File: src/rtl/psi_match_scan.sv
// psi_match_scan
//   Scans a latched, descending-sorted array of K elements (W bits each) for
//   adjacent equal pairs. Each pair found is offered downstream through a
//   valid/ready handshake. A pair is consumed as a unit, so the scan then
//   resumes two positions further on. A one-cycle done pulse ends every scan
//   that runs to completion.
//
// State table
//   state | meaning
//   IDLE  | waiting for start; the results of the last scan are held
//   SCAN  | compares e[idx] with e[idx+1], one pair per cycle
//   EMIT  | offers out_data with out_valid=1 until out_ready is seen
//   DONE  | one-cycle done pulse, then returns to IDLE
//
// Ports
//   clk          clock; every register updates on its rising edge
//   rst          synchronous, active-high reset
//   start        load request; only sampled in IDLE
//   in_array     element i at bits [W*(K-i)-1 : W*(K-i-1)]
//   busy         high in every state except IDLE
//   out_valid    a matched element is on out_data (EMIT only)
//   out_ready    downstream accepts out_data
//   out_data     matched element value; holds its last value outside EMIT
//   done         one-cycle end-of-scan pulse
//   match_count  number of matches emitted in the current or last scan

module psi_match_scan #(
    parameter int W = 3,
    parameter int K = 8
) (
    input  logic                   clk,
    input  logic                   rst,
    input  logic                   start,
    input  logic [W*K-1:0]         in_array,
    output logic                   busy,
    output logic                   out_valid,
    input  logic                   out_ready,
    output logic [W-1:0]           out_data,
    output logic                   done,
    output logic [$clog2(K)-1:0]   match_count
);

    localparam int CW = $clog2(K);
    // One bit more than an element index, so that idx+2 cannot wrap.
    localparam int IW = $clog2(K) + 1;

    typedef enum logic [1:0] {
        IDLE = 2'd0,
        SCAN = 2'd1,
        EMIT = 2'd2,
        DONE = 2'd3
    } state_t;

    state_t         state, state_nxt;
    logic [W*K-1:0] arr_q, arr_nxt;
    logic [IW-1:0]  idx, idx_nxt;
    logic [W-1:0]   data_q, data_nxt;
    logic [CW-1:0]  cnt, cnt_nxt;

    logic [W*K-1:0] arr_sh;
    logic [W-1:0]   e_cur, e_nxt;
    logic [IW-1:0]  idx_p1, idx_p2;

    // Element 0 is the top field. Shifting left by idx elements brings e[idx]
    // and e[idx+1] to the two top fields, so no variable part-select is needed.
    assign arr_sh = arr_q << (W * idx);
    assign e_cur  = arr_sh[W*K-1 -: W];
    assign e_nxt  = arr_sh[W*K-W-1 -: W];
    assign idx_p1 = idx + IW'(1);
    assign idx_p2 = idx + IW'(2);

    always_ff @(posedge clk) begin
        if (rst) begin
            state  <= IDLE;
            arr_q  <= '0;
            idx    <= '0;
            data_q <= '0;
            cnt    <= '0;
        end else begin
            state  <= state_nxt;
            arr_q  <= arr_nxt;
            idx    <= idx_nxt;
            data_q <= data_nxt;
            cnt    <= cnt_nxt;
        end
    end

    always_comb begin
        state_nxt = state;
        arr_nxt   = arr_q;
        idx_nxt   = idx;
        data_nxt  = data_q;
        cnt_nxt   = cnt;
        busy      = 1'b1;
        out_valid = 1'b0;
        done      = 1'b0;

        case (state)
            IDLE: begin
                busy = 1'b0;
                if (start) begin
                    arr_nxt   = in_array;
                    cnt_nxt   = '0;
                    idx_nxt   = '0;
                    state_nxt = SCAN;
                end
            end
            SCAN: begin
                if (e_cur == e_nxt) begin
                    data_nxt  = e_cur;
                    state_nxt = EMIT;
                end else begin
                    idx_nxt   = idx_p1;
                    state_nxt = (idx_p1 >= IW'(K-1)) ? DONE : SCAN;
                end
            end
            EMIT: begin
                out_valid = 1'b1;
                if (out_ready) begin
                    cnt_nxt   = cnt + CW'(1);
                    idx_nxt   = idx_p2;
                    state_nxt = (idx_p2 >= IW'(K-1)) ? DONE : SCAN;
                end
            end
            DONE: begin
                done      = 1'b1;
                state_nxt = IDLE;
            end
            default: begin
                state_nxt = IDLE;
            end
        endcase
    end

    assign out_data    = data_q;
    assign match_count = cnt;

endmodule

File: config.mk
export PLATFORM = asap7
export DESIGN_NAME = psi_match_scan
export DESIGN_NICKNAME = d
export VERILOG_FILES = /design/src/rtl/psi_match_scan.sv
export SDC_FILE = /design/constraint.sdc
export NUM_CORES = 1
export LEC_CHECK = 0
export BUFFER_PORTS_ARGS = -buffer_cell BUFx2_ASAP7_75t_R
export CORE_ASPECT_RATIO = 1.2
export CORE_UTILIZATION = 35
export CORNER = BC
export CTS_BUF_LIST = BUFx2_ASAP7_75t_R BUFx4_ASAP7_75t_R BUFx8_ASAP7_75t_R
export DETAILED_ROUTE_END_ITERATION = 16
export SYNTH_ARGS = -nofsm -noshare
export SYNTH_HDL_FRONTEND = slang
export SYNTH_SLANG_ARGS = --single-unit
File: constraint.sdc
# times in ps, capacitances in fF
create_clock -name clk -period 290 [get_ports clk]
set_input_delay 29 -clock clk [delete_from_list [all_inputs] [get_ports clk]]
set_output_delay 29 -clock clk [all_outputs]
set_load 3 [all_outputs]
==> results of run 1 <==
-- final cells by class --
type                       instances  area (sq um)  area share
clock buffer                       7        0.7582     0.01539
inverter                          17        0.7873     0.01598
timing repair buffer              85         7.305      0.1483
multi-input combinational        260         27.31      0.5543
sequential                        36         10.51      0.2134
tap                               86         2.508     0.05090
clock inverter                     1       0.08748    0.001776
-- worst register-to-register path: cells and delay by family (launching register included) --
family	cells	stage delay, ps
compound gates	5	106
simple gates	4	62
flops	1	50
buf+inv	2	47
xor+xnor	1	29
-- what timing repair did --
action / CTS / global route
setup buffers: 1 / 0
hold endpoints to repair: 2 / 0
gates cloned: 1 / 0
resized for setup: 1 / 0
setup endpoints to repair: 9 / 8
pin swaps: 1 / 1
hold buffers: 1 / 0
-- stage by stage --
step	utilization	setup TNS [ps]	total power, mW
6_report	0.4342	-53.68	1.562
5_1_grt	0.4342	-96.06	1.615
4_1_cts	0.4342	-33.39	1.563
3_5_place_dp	0.4227	-155.5	1.390
3_3_place_gp	0.4227	-88.88	1.386
2_1_floorplan	-	-24.74	1.243
-- registers in the layout, summed over array words and instances (netlist names) --
register / count
arr_q: 24
idx: 4
match_count: 3
out_data: 3
state: 2
-- worst max-delay path by stage --
stage	to	slack, ps	cells past startpoint
final	out_data[1]	-11	12
after global routing	out_data[1]	-15	12
after CTS	out_data[1]	-8	12
after detailed placement	out_data[1]	-23	11
after global placement	out_data[2]	-14	11
after floorplan	idx[1]	-8	12
-- power by group through the flow --
stage / Clock, mW / Sequential, mW / Combinational [mW]
detailed placement: 0 / 0.346 / 1.04
global placement: 0 / 0.347 / 1.04
global route: 0.141 / 0.344 / 1.13
floorplan: 0 / 0.343 / 0.900
finish: 0.133 / 0.339 / 1.09
CTS: 0.135 / 0.339 / 1.09
-- synthesized netlist by cell type, drive strengths merged (5+ instances only) --
master / count / area (sq um)
DFFHQN: 36 / 10.50
OR3: 21 / 1.837
OR2: 31 / 2.712
OR4: 8 / 0.8165
OA211: 69 / 8.048
NAND2: 36 / 3.149
INV: 17 / 0.7873
OA21: 15 / 1.531
NOR2: 6 / 0.6415
AO21: 24 / 2.114
BUF: 28 / 2.347
AOI21: 5 / 0.5832
AND2: 8 / 0.6998
AND3: 10 / 0.8748
-- logic make-up (layout without fill, tap and decap cells) --
kind of cell | after synthesis | in the layout | synth area share
simple gates | 124 | 124 | 0.2765
compound gates | 129 | 130 | 0.3646
buf+inv | 45 | 110 | 0.07701
xor+xnor | 6 | 6 | 0.02400
flops | 36 | 36 | 0.2579
-- per-layer routing --
| metal | global-route usage | up-vias | part of all wire |
|---|---|---|---|
| M1 | - | 1374 | - |
| M2 | 0.1458 | 1832 | 0.39 |
| M3 | 0.1456 | 127 | 0.51 |
| M4 | 0.01618 | 30 | 0.052 |
| M5 | 0.02736 | 0 | 0.043 |
| M6 | 0 | 0 | 0 |
| M7 | 0 | - | 0 |
==> reports/qor.yml, run 1 <==
status:
  violations: "setup timing"
  status: "complete, but fails checks"
floorplanning:
  rows: 43
  die_w_um: 11.84
  core_area_sq_um: 113.5
  start_util: 0.3587
  num_io_pins: 37
  die-height_um: 13.81
  dieArea_sq_um: 163.6
setup_path:
  worst_setup_path_start_kind: "flop"
  r2r_slack_ps: -11
  rr_startpoint: "idx[0]"
  crit_top_cell: "AO21x1"
  startpoint: "idx[0]"
  crit_chain: "BUFx3 -> NOR2x2 -> NAND2x1 -> AOI221x1 -> BUFx6f -> OR3x1 -> AO21x1 -> AND3x1 -> XOR2x2 -> OA31x2 -> OA211x2 -> AO21x1"
  crit_slowest_cell: "DFFHQNx2"
  cp.required_ps: 325
  crit_buf_inv: 2
  critical_path_class: "reg -> reg"
  crit_path_max_incr_delay_ps: 50
  crit_family: "compound AO/OA/AOI/OAI gates"
  setup.worst_path.end_class: "flop"
  critPathMaxFanout: 13
  worst_r2r_path_depth: 12
  timing.rr.end: "out_data[1]"
  cp.arrival_ps: 336
drt:
  wl_m2_um: 353
  drt-total-wl_um: 906
  via_per_inst: 6.835
  num_vias: 3363
  drc: 0
  first_pass_iters: 2
  ant_nets: 0
  wl_m4_um: 47
  wl_m3_um: 466
  wl_per_cell_um: 1.841
  drt-initial-drc-count: 67
synth:
  synthesis.instances: 340
  synth_ff_type: "DFFHQNx1"
  netlist_area_sq_um: 40.71
  ys_ff_latch: 36
  yosysUniqueCellTypes: 37
  syn_area_per_cell_sq_um: 0.1197
  syn_nets: 368
  yosys_warnings: 1
  synth-seq-area-share: 0.2579
  synthArstFlopShare: 0
global_routing:
  grt_max_degree: 35
  grtUsageTotal: 0.06920
  overflow: 0
  grt_pass1_wl_um: 1470
  first_global_vias: 3245
cts:
  cts.clk_slew.worst_paths_ps: 19
  htree_levels: 2
  clock_sinks: 36
  numCtsBuffers: 5
  cts_tree: "done"
  ctsRootBufferMaster: "BUFx4"
  clock_latency_ps: 43
  clockBufferDepth: 2
timing:
  hold_viol: 0
  hold_slack_ps: 4.216
  slew_violations: 0
  worstMarginPinSlew_ps: 64.65
  min_period_ps: 301.3
  rsz0062_at_grt: "yes"
  relSlewSlack: 0.7980
  setup_viol: 8
  fmax_mhz: 3319
  skew_ps: 3.623
  setup_slack_ps: -11.28
  finalCritPeriodShare: 1.039
pwr:
  intPower_mw: 0.9235
  irDropWorstVdd_mv: 7.831
  powerDensity_nw_per_um2: 31700
  p_sw_frac: 0.4087
  seq_power_share: 0.217
  switching_power_mw: 0.6383
  comb_power_share: 0.698
  p_leak_nw: 34.79
  clockPowerShare: 0.085
cells_and_area:
  nNetsFinal: 433
  final_common_cell: "OA211x2"
  stdcell_area_sq_um: 49.27
  diodes: 0
  final_cell_mix: "69 x OA211x2, 41 x BUFx3, 38 x BUFx2"
  n_fill_cell: 626
  synthToLayoutAreaGrowth_pct: 21.03
  layout-drive-gt1-share: 0.5739
  stdcell_count: 492
place:
  place_area_sq_um: 47.97
  place.detailed.hpwl_um: 698.9
  dp.cells: 481
  io_buffers: 36
  gp_congestion: 0.5746
  dp_slack_ps: -22.74
worst_hold_path:
  holdPathStages: 2
  min_to: "arr_q[1]"
  worstHoldPathType: "in -> reg"
  hp-start: "in_array[1]"
flow_run:
  drv_cap: 0
No activity file was read; power rests on OpenSTA's default activity.
==> run 2, diff against run 1 <==
--- a/config.mk
+++ b/config.mk
@@ -7,6 +7,7 @@
 export LEC_CHECK = 0
 export BUFFER_PORTS_ARGS = -buffer_cell BUFx2_ASAP7_75t_R
 export CORE_ASPECT_RATIO = 1.2
+export CORE_MARGIN = 0.5
 export CORE_UTILIZATION = 35
 export CORNER = BC
 export CTS_BUF_LIST = BUFx2_ASAP7_75t_R BUFx4_ASAP7_75t_R BUFx8_ASAP7_75t_R
==> run 2 against run 1 <==
The run still ends with setup timing unresolved; clock power barely moved; final cell count rose by 1.4%; sequential power barely moved; critical path depth fell by 1; clock skew fell by 0.78 ps; critical path type unchanged; die area fell by 15%; via count rose by 1.7%; global-route usage rose by 1.2 points; largest cell class unchanged; final area rose by 1.2%; count of clock-buffer cells in the layout did not move; sequential share of layout area fell by 0.26 points; register-to-register slack got worse by 2 ps.
==> reports/qor.yml, run 2 (same netlist as run 1, synthesis figures left out) <==
place:
  place_area_sq_um: 48.00
  dp.cells: 482
  gp_congestion: 0.6076
  place.detailed.hpwl_um: 676.6
  io_buffers: 36
pwr:
  power.total_mw: 1.570
  p_leak_nw: 35.71
  powerDensity_nw_per_um2: 31480
  seq_power_share: 0.218
  comb_power_share: 0.699
  clockPowerShare: 0.084
  intPower_mw: 0.9337
  switching_power_mw: 0.6365
  p_sw_frac: 0.4053
  irDropWorstVdd_mv: 7.554
worst_hold_path:
  worstHoldPathType: "in -> reg"
  hp-start: "in_array[22]"
setup_path:
  crit_buf_inv: 1
  rr_startpoint: "idx[0]"
  startpoint: "idx[0]"
  crit_family: "compound AO/OA/AOI/OAI gates"
  crit_top_cell: "OA211x2"
  setup.worst_path.end_class: "flop"
  crit_slowest_cell: "DFFHQNx2"
  cp.required_ps: 325
  worst_setup_path_start_kind: "flop"
  cp.arrival_ps: 339
  crit_path_max_incr_delay_ps: 56
  critical_path_class: "reg -> reg"
  crit_chain: "BUFx6f -> OR2x2 -> OA211x2 -> AO21x1 -> OR3x1 -> OA211x2 -> OA21x2 -> XOR2x2 -> OA31x2 -> OA211x2 -> AO21x1"
  critPathMaxFanout: 6
global_routing:
  gr-usage-m4: 0.01479
  grt_max_degree: 35
  use_m3: 0.1756
  overflow: 0
  use_m2: 0.1768
  first_global_vias: 3265
  grt.busiest_layer: "M2"
  grtUsageTotal: 0.08157
  grt_pass1_wl_um: 1486
drt:
  via_per_inst: 6.852
  drt-initial-drc-count: 63
  wl_per_cell_um: 1.802
  first_pass_iters: 2
  ant_nets: 0
  drt-total-wl_um: 899
  drc: 0
  num_vias: 3419
cells_and_area:
  reg_top3: "arr_q (24), idx (4)"
  stdcell_count: 499
  largest-register: "arr_q"
  n_fill_cell: 632
  layout-drive-gt1-share: 0.5787
  stdcell_area_sq_um: 49.88
  final_common_cell: "OA211x2"
  final_cell_mix: "69 x OA211x2, 46 x BUFx3, 39 x BUFx2"
  diodes: 0
  regArea_sq_um: 10.51
  nNetsFinal: 440
  synthToLayoutAreaGrowth_pct: 22.53
  largest_reg_flops: 24
  multi_input_area_sq_um: 27.29
floorplanning:
  die-height_um: 12.81
  dieArea_sq_um: 138.9
  num_io_pins: 37
  rows: 43
  start_util: 0.3587
  core_area_sq_um: 113.5
  die_w_um: 10.84
timing:
  finalCritPeriodShare: 1.047
  fmax_mhz: 3292
  worstMarginPinSlew_ps: 64.94
  relSlewSlack: 0.7971
  slew_violations: 0
  min_period_ps: 303.8
  setup_slack_ps: -13.76
  hold_viol: 0
  setup_viol: 9
  rsz0062_at_grt: "yes"
  hold_slack_ps: 4.036
  skew_ps: 2.846
cts:
  cts_tree: "done"
  clock_sinks: 36
  cts.clk_slew.worst_paths_ps: 19
  numCtsBuffers: 5
  clock_latency_ps: 43
  htree_levels: 2
  clockBufferDepth: 2
  ctsRootBufferMaster: "BUFx4"
flow_run:
  drv_cap: 0
status:
  status: "complete, but fails checks"
  violations: "setup timing"
run 2: what timing repair did:
| action | 4_1_cts | 5_1_grt |
|---|---|---|
| pin swaps | 6 | 3 |
| hold endpoints to repair | 2 | 0 |
| cloned | 2 | 0 |
| resized for setup | 2 | 1 |
| setup buffers | 6 | 0 |
| endpoints found under the setup margin | 9 | 9 |
| hold buffers | 1 | 0 |
run 2: through the flow:
step | worst slack (ps) | setup TNS, ps | utilization
after floorplan | -7.929 | -24.74 | -
after detailed placement | -21.07 | -141.5 | 0.4230
after CTS | -11.77 | -67.34 | 0.4393
after global routing | -19.32 | -132.6 | 0.4395
after global placement | -15.11 | -97.67 | 0.4230
final | -13.76 | -76.72 | 0.4395
run 2: final timing paths:
check                      to  slack, ps  cells past startpoint
setup / recovery  out_data[2]        -14                     11
hold reg to reg   out_data[0]         48                      2
setup reg to reg  out_data[2]        -14                     11
hold / removal      arr_q[22]          4                      2
run 2: routing by layer:
layer  part of all wire  routed length [um]
M7                    0                   0
M4                0.043                  39
M3                 0.53                 475
M5                0.030                  27
M2                 0.40                 357
M6                    0                   0
run 2: final cells by class:
| cell class | count | area share |
|---|---|---|
| sequential | 36 | 0.2108 |
| tap | 86 | 0.05028 |
| clock buffer | 7 | 0.01520 |
| timing repair buffer | 92 | 0.1590 |
| multi-input combinational | 260 | 0.5472 |
| inverter | 17 | 0.01578 |
| clock inverter | 1 | 0.001754 |
run 2: power by group through the flow:
stage,clock [mW],sequential [mW],combinational (mW)
3_3_place_gp,0,0.348,1.03
4_1_cts,0.134,0.343,1.10
6_report,0.131,0.342,1.10
3_5_place_dp,0,0.349,1.04
2_1_floorplan,0,0.343,0.900
5_1_grt,0.140,0.346,1.14
==> run 3, diff against run 2 <==
--- a/config.mk
+++ b/config.mk
@@ -10,7 +10,6 @@
 export CORE_MARGIN = 0.5
 export CORE_UTILIZATION = 35
 export CORNER = BC
-export CTS_BUF_LIST = BUFx2_ASAP7_75t_R BUFx4_ASAP7_75t_R BUFx8_ASAP7_75t_R
 export DETAILED_ROUTE_END_ITERATION = 16
 export SYNTH_ARGS = -nofsm -noshare
 export SYNTH_HDL_FRONTEND = slang
==> run 3 against run 2 <==
Sequential share of layout area down 0.12 points; core utilization up 0.26 points; register-to-register slack about the same; sequential power about the same; clock skew up 0.25 ps; setup slack better by 0.35 ps; die area unchanged; the run still ends with setup timing unresolved; critical path depth unchanged; critical endpoint unchanged; combinational power about the same; final cell count unchanged; global-route usage about the same.
==> reports/qor.yml, run 3 (same netlist as run 1, synthesis figures left out) <==
floorplanning:
  die-height_um: 12.81
  dieArea_sq_um: 138.9
  start_util: 0.3587
  num_io_pins: 37
  rows: 43
  core_area_sq_um: 113.5
  die_w_um: 10.84
setup_path:
  timing.rr.end: "out_data[2]"
  crit_top_cell: "OA211x2"
  r2r_slack_ps: -13
  crit_chain: "BUFx6f -> OR2x2 -> OA211x2 -> AO21x1 -> OR3x1 -> OA211x2 -> OA21x2 -> XOR2x2 -> OA31x2 -> OA211x2 -> AO21x1"
  rr_startpoint: "idx[0]"
  cp.required_ps: 325
  crit_path_max_incr_delay_ps: 55
  worst_setup_path_start_kind: "flop"
  cp.arrival_ps: 338
  critical_path_class: "reg -> reg"
  critPathMaxFanout: 6
  setup.worst_path.end_class: "flop"
  worst_r2r_path_depth: 11
  crit_slowest_cell: "DFFHQNx2"
cells_and_area:
  layout-drive-gt1-share: 0.5787
  diodes: 0
  synthToLayoutAreaGrowth_pct: 23.25
  n_fill_cell: 629
  regArea_sq_um: 10.51
  stdcell_area_sq_um: 50.17
  largest_reg_flops: 24
  nNetsFinal: 440
  final_cell_mix: "69 x OA211x2, 46 x BUFx3, 39 x BUFx2"
  reg_top3: "arr_q (24), idx (4)"
  multi_input_area_sq_um: 27.29
  largest-register: "arr_q"
  final_common_cell: "OA211x2"
place:
  gp_congestion: 0.6076
  place.detailed.hpwl_um: 676.6
  io_buffers: 36
  place_area_sq_um: 48.00
cts:
  clock_sinks: 36
  numCtsBuffers: 5
  ctsRootBufferMaster: "BUFx4"
  htree_levels: 2
  cts.clk_slew.worst_paths_ps: 19
  clockBufferDepth: 2
  clock_latency_ps: 43
  cts_tree: "done"
timing:
  setup_viol: 9
  fmax_mhz: 3296
  finalCritPeriodShare: 1.046
  rsz0062_at_grt: "yes"
  slew_violations: 0
  tns_ps: -79.35
  setup_slack_ps: -13.41
  worstMarginPinSlew_ps: 66.20
  hold_viol: 0
  relSlewSlack: 0.7931
  min_period_ps: 303.4
  skew_ps: 3.095
drt:
  via_per_inst: 6.892
  drc: 0
  num_vias: 3439
  wl_m2_um: 359
  drt-initial-drc-count: 54
  wl_m4_um: 36
  ant_nets: 0
  first_pass_iters: 4
  wl_m3_um: 474
  drt-total-wl_um: 897
  wl_per_cell_um: 1.798
pwr:
  p_sw_frac: 0.3972
  intPower_mw: 0.9702
  switching_power_mw: 0.6394
  powerDensity_nw_per_um2: 32080
  comb_power_share: 0.683
  clockPowerShare: 0.105
  seq_power_share: 0.212
  irDropWorstVdd_mv: 7.660
  power.total_mw: 1.610
  p_leak_nw: 36.04
status:
  status: "complete, but fails checks"
  violations: "setup timing"
worst_hold_path:
  hp-start: "in_array[22]"
  worstHoldPathType: "in -> reg"
  holdPathStages: 2
  min_to: "arr_q[22]"
global_routing:
  grt_max_degree: 35
  overflow: 0
  first_global_vias: 3266
  grtUsageTotal: 0.08132
  grt_pass1_wl_um: 1484
flow_run:
  drv_cap: 0
-- run 3: area by class of cell --
cell class	instances	area share
Clock buffer	8	0.02267
Timing Repair Buffer	92	0.1581
Tap cell	86	0.04999
Inverter	17	0.01569
Sequential cell	36	0.2095
Multi-Input combinational cell	260	0.5440
-- run 3: per-layer routing --
layer | part of all wire | global-route usage
M2 | 0.40 | 0.1763
M4 | 0.040 | 0.01479
M6 | 0 | 0
M3 | 0.53 | 0.1756
M5 | 0.030 | 0.02557
M7 | 0 | 0
-- run 3: repair_timing --
item | CTS | global route
gates resized for setup | 2 | 1
gates cloned | 2 | 0
hold buffers | 1 | 0
pin swaps | 6 | 3
setup endpoints to repair | 9 | 9
setup buffers | 6 | 0
hold endpoints to repair | 2 | 0
-- run 3: how the worst max path moves through the flow --
| stage | slack, ps | endpoint | from | cells after the start |
|---|---|---|---|---|
| floorplan | -8 | idx[1] | idx[0] | 12 |
| global placement | -15 | out_data[2] | idx[1] | 11 |
| detailed placement | -21 | out_data[2] | idx[1] | 11 |
| CTS | -12 | out_data[2] | idx[0] | 11 |
| global route | -20 | out_data[1] | idx[0] | 11 |
| finish | -13 | out_data[2] | idx[0] | 11 |
-- run 3: power by group through the flow --
stage | registers [mW] | clock network [mW] | logic, mW
after floorplan | 0.343 | 0 | 0.900
after global placement | 0.348 | 0 | 1.03
after detailed placement | 0.349 | 0 | 1.04
after CTS | 0.343 | 0.170 | 1.10
after global routing | 0.346 | 0.176 | 1.14
final | 0.342 | 0.168 | 1.10
-- run 3: critical path: cells and delay by family (launching register included) --
kind | cells | cell delay [ps]
AOI/OAI and AO/OA | 7 | 151
xor gates and xnor gates | 1 | 26
buffers and inverters | 1 | 20
DFF | 1 | 55
and+or+nand+nor | 2 | 38
-- run 3: metrics by stage --
| stage | worst slack [ps] | instances | hold slack, ps | util |
|---|---|---|---|---|
| global route | -19.76 | 499 | 2.840 | 0.4421 |
| detailed placement | -21.07 | 482 | 45.63 | 0.4230 |
| finish | -13.41 | 499 | 4.079 | 0.4421 |
| floorplan | -7.929 | 340 | 24.81 | - |
| CTS | -11.93 | 499 | 4.422 | 0.4419 |
| global placement | -15.11 | 482 | 45.23 | 0.4230 |
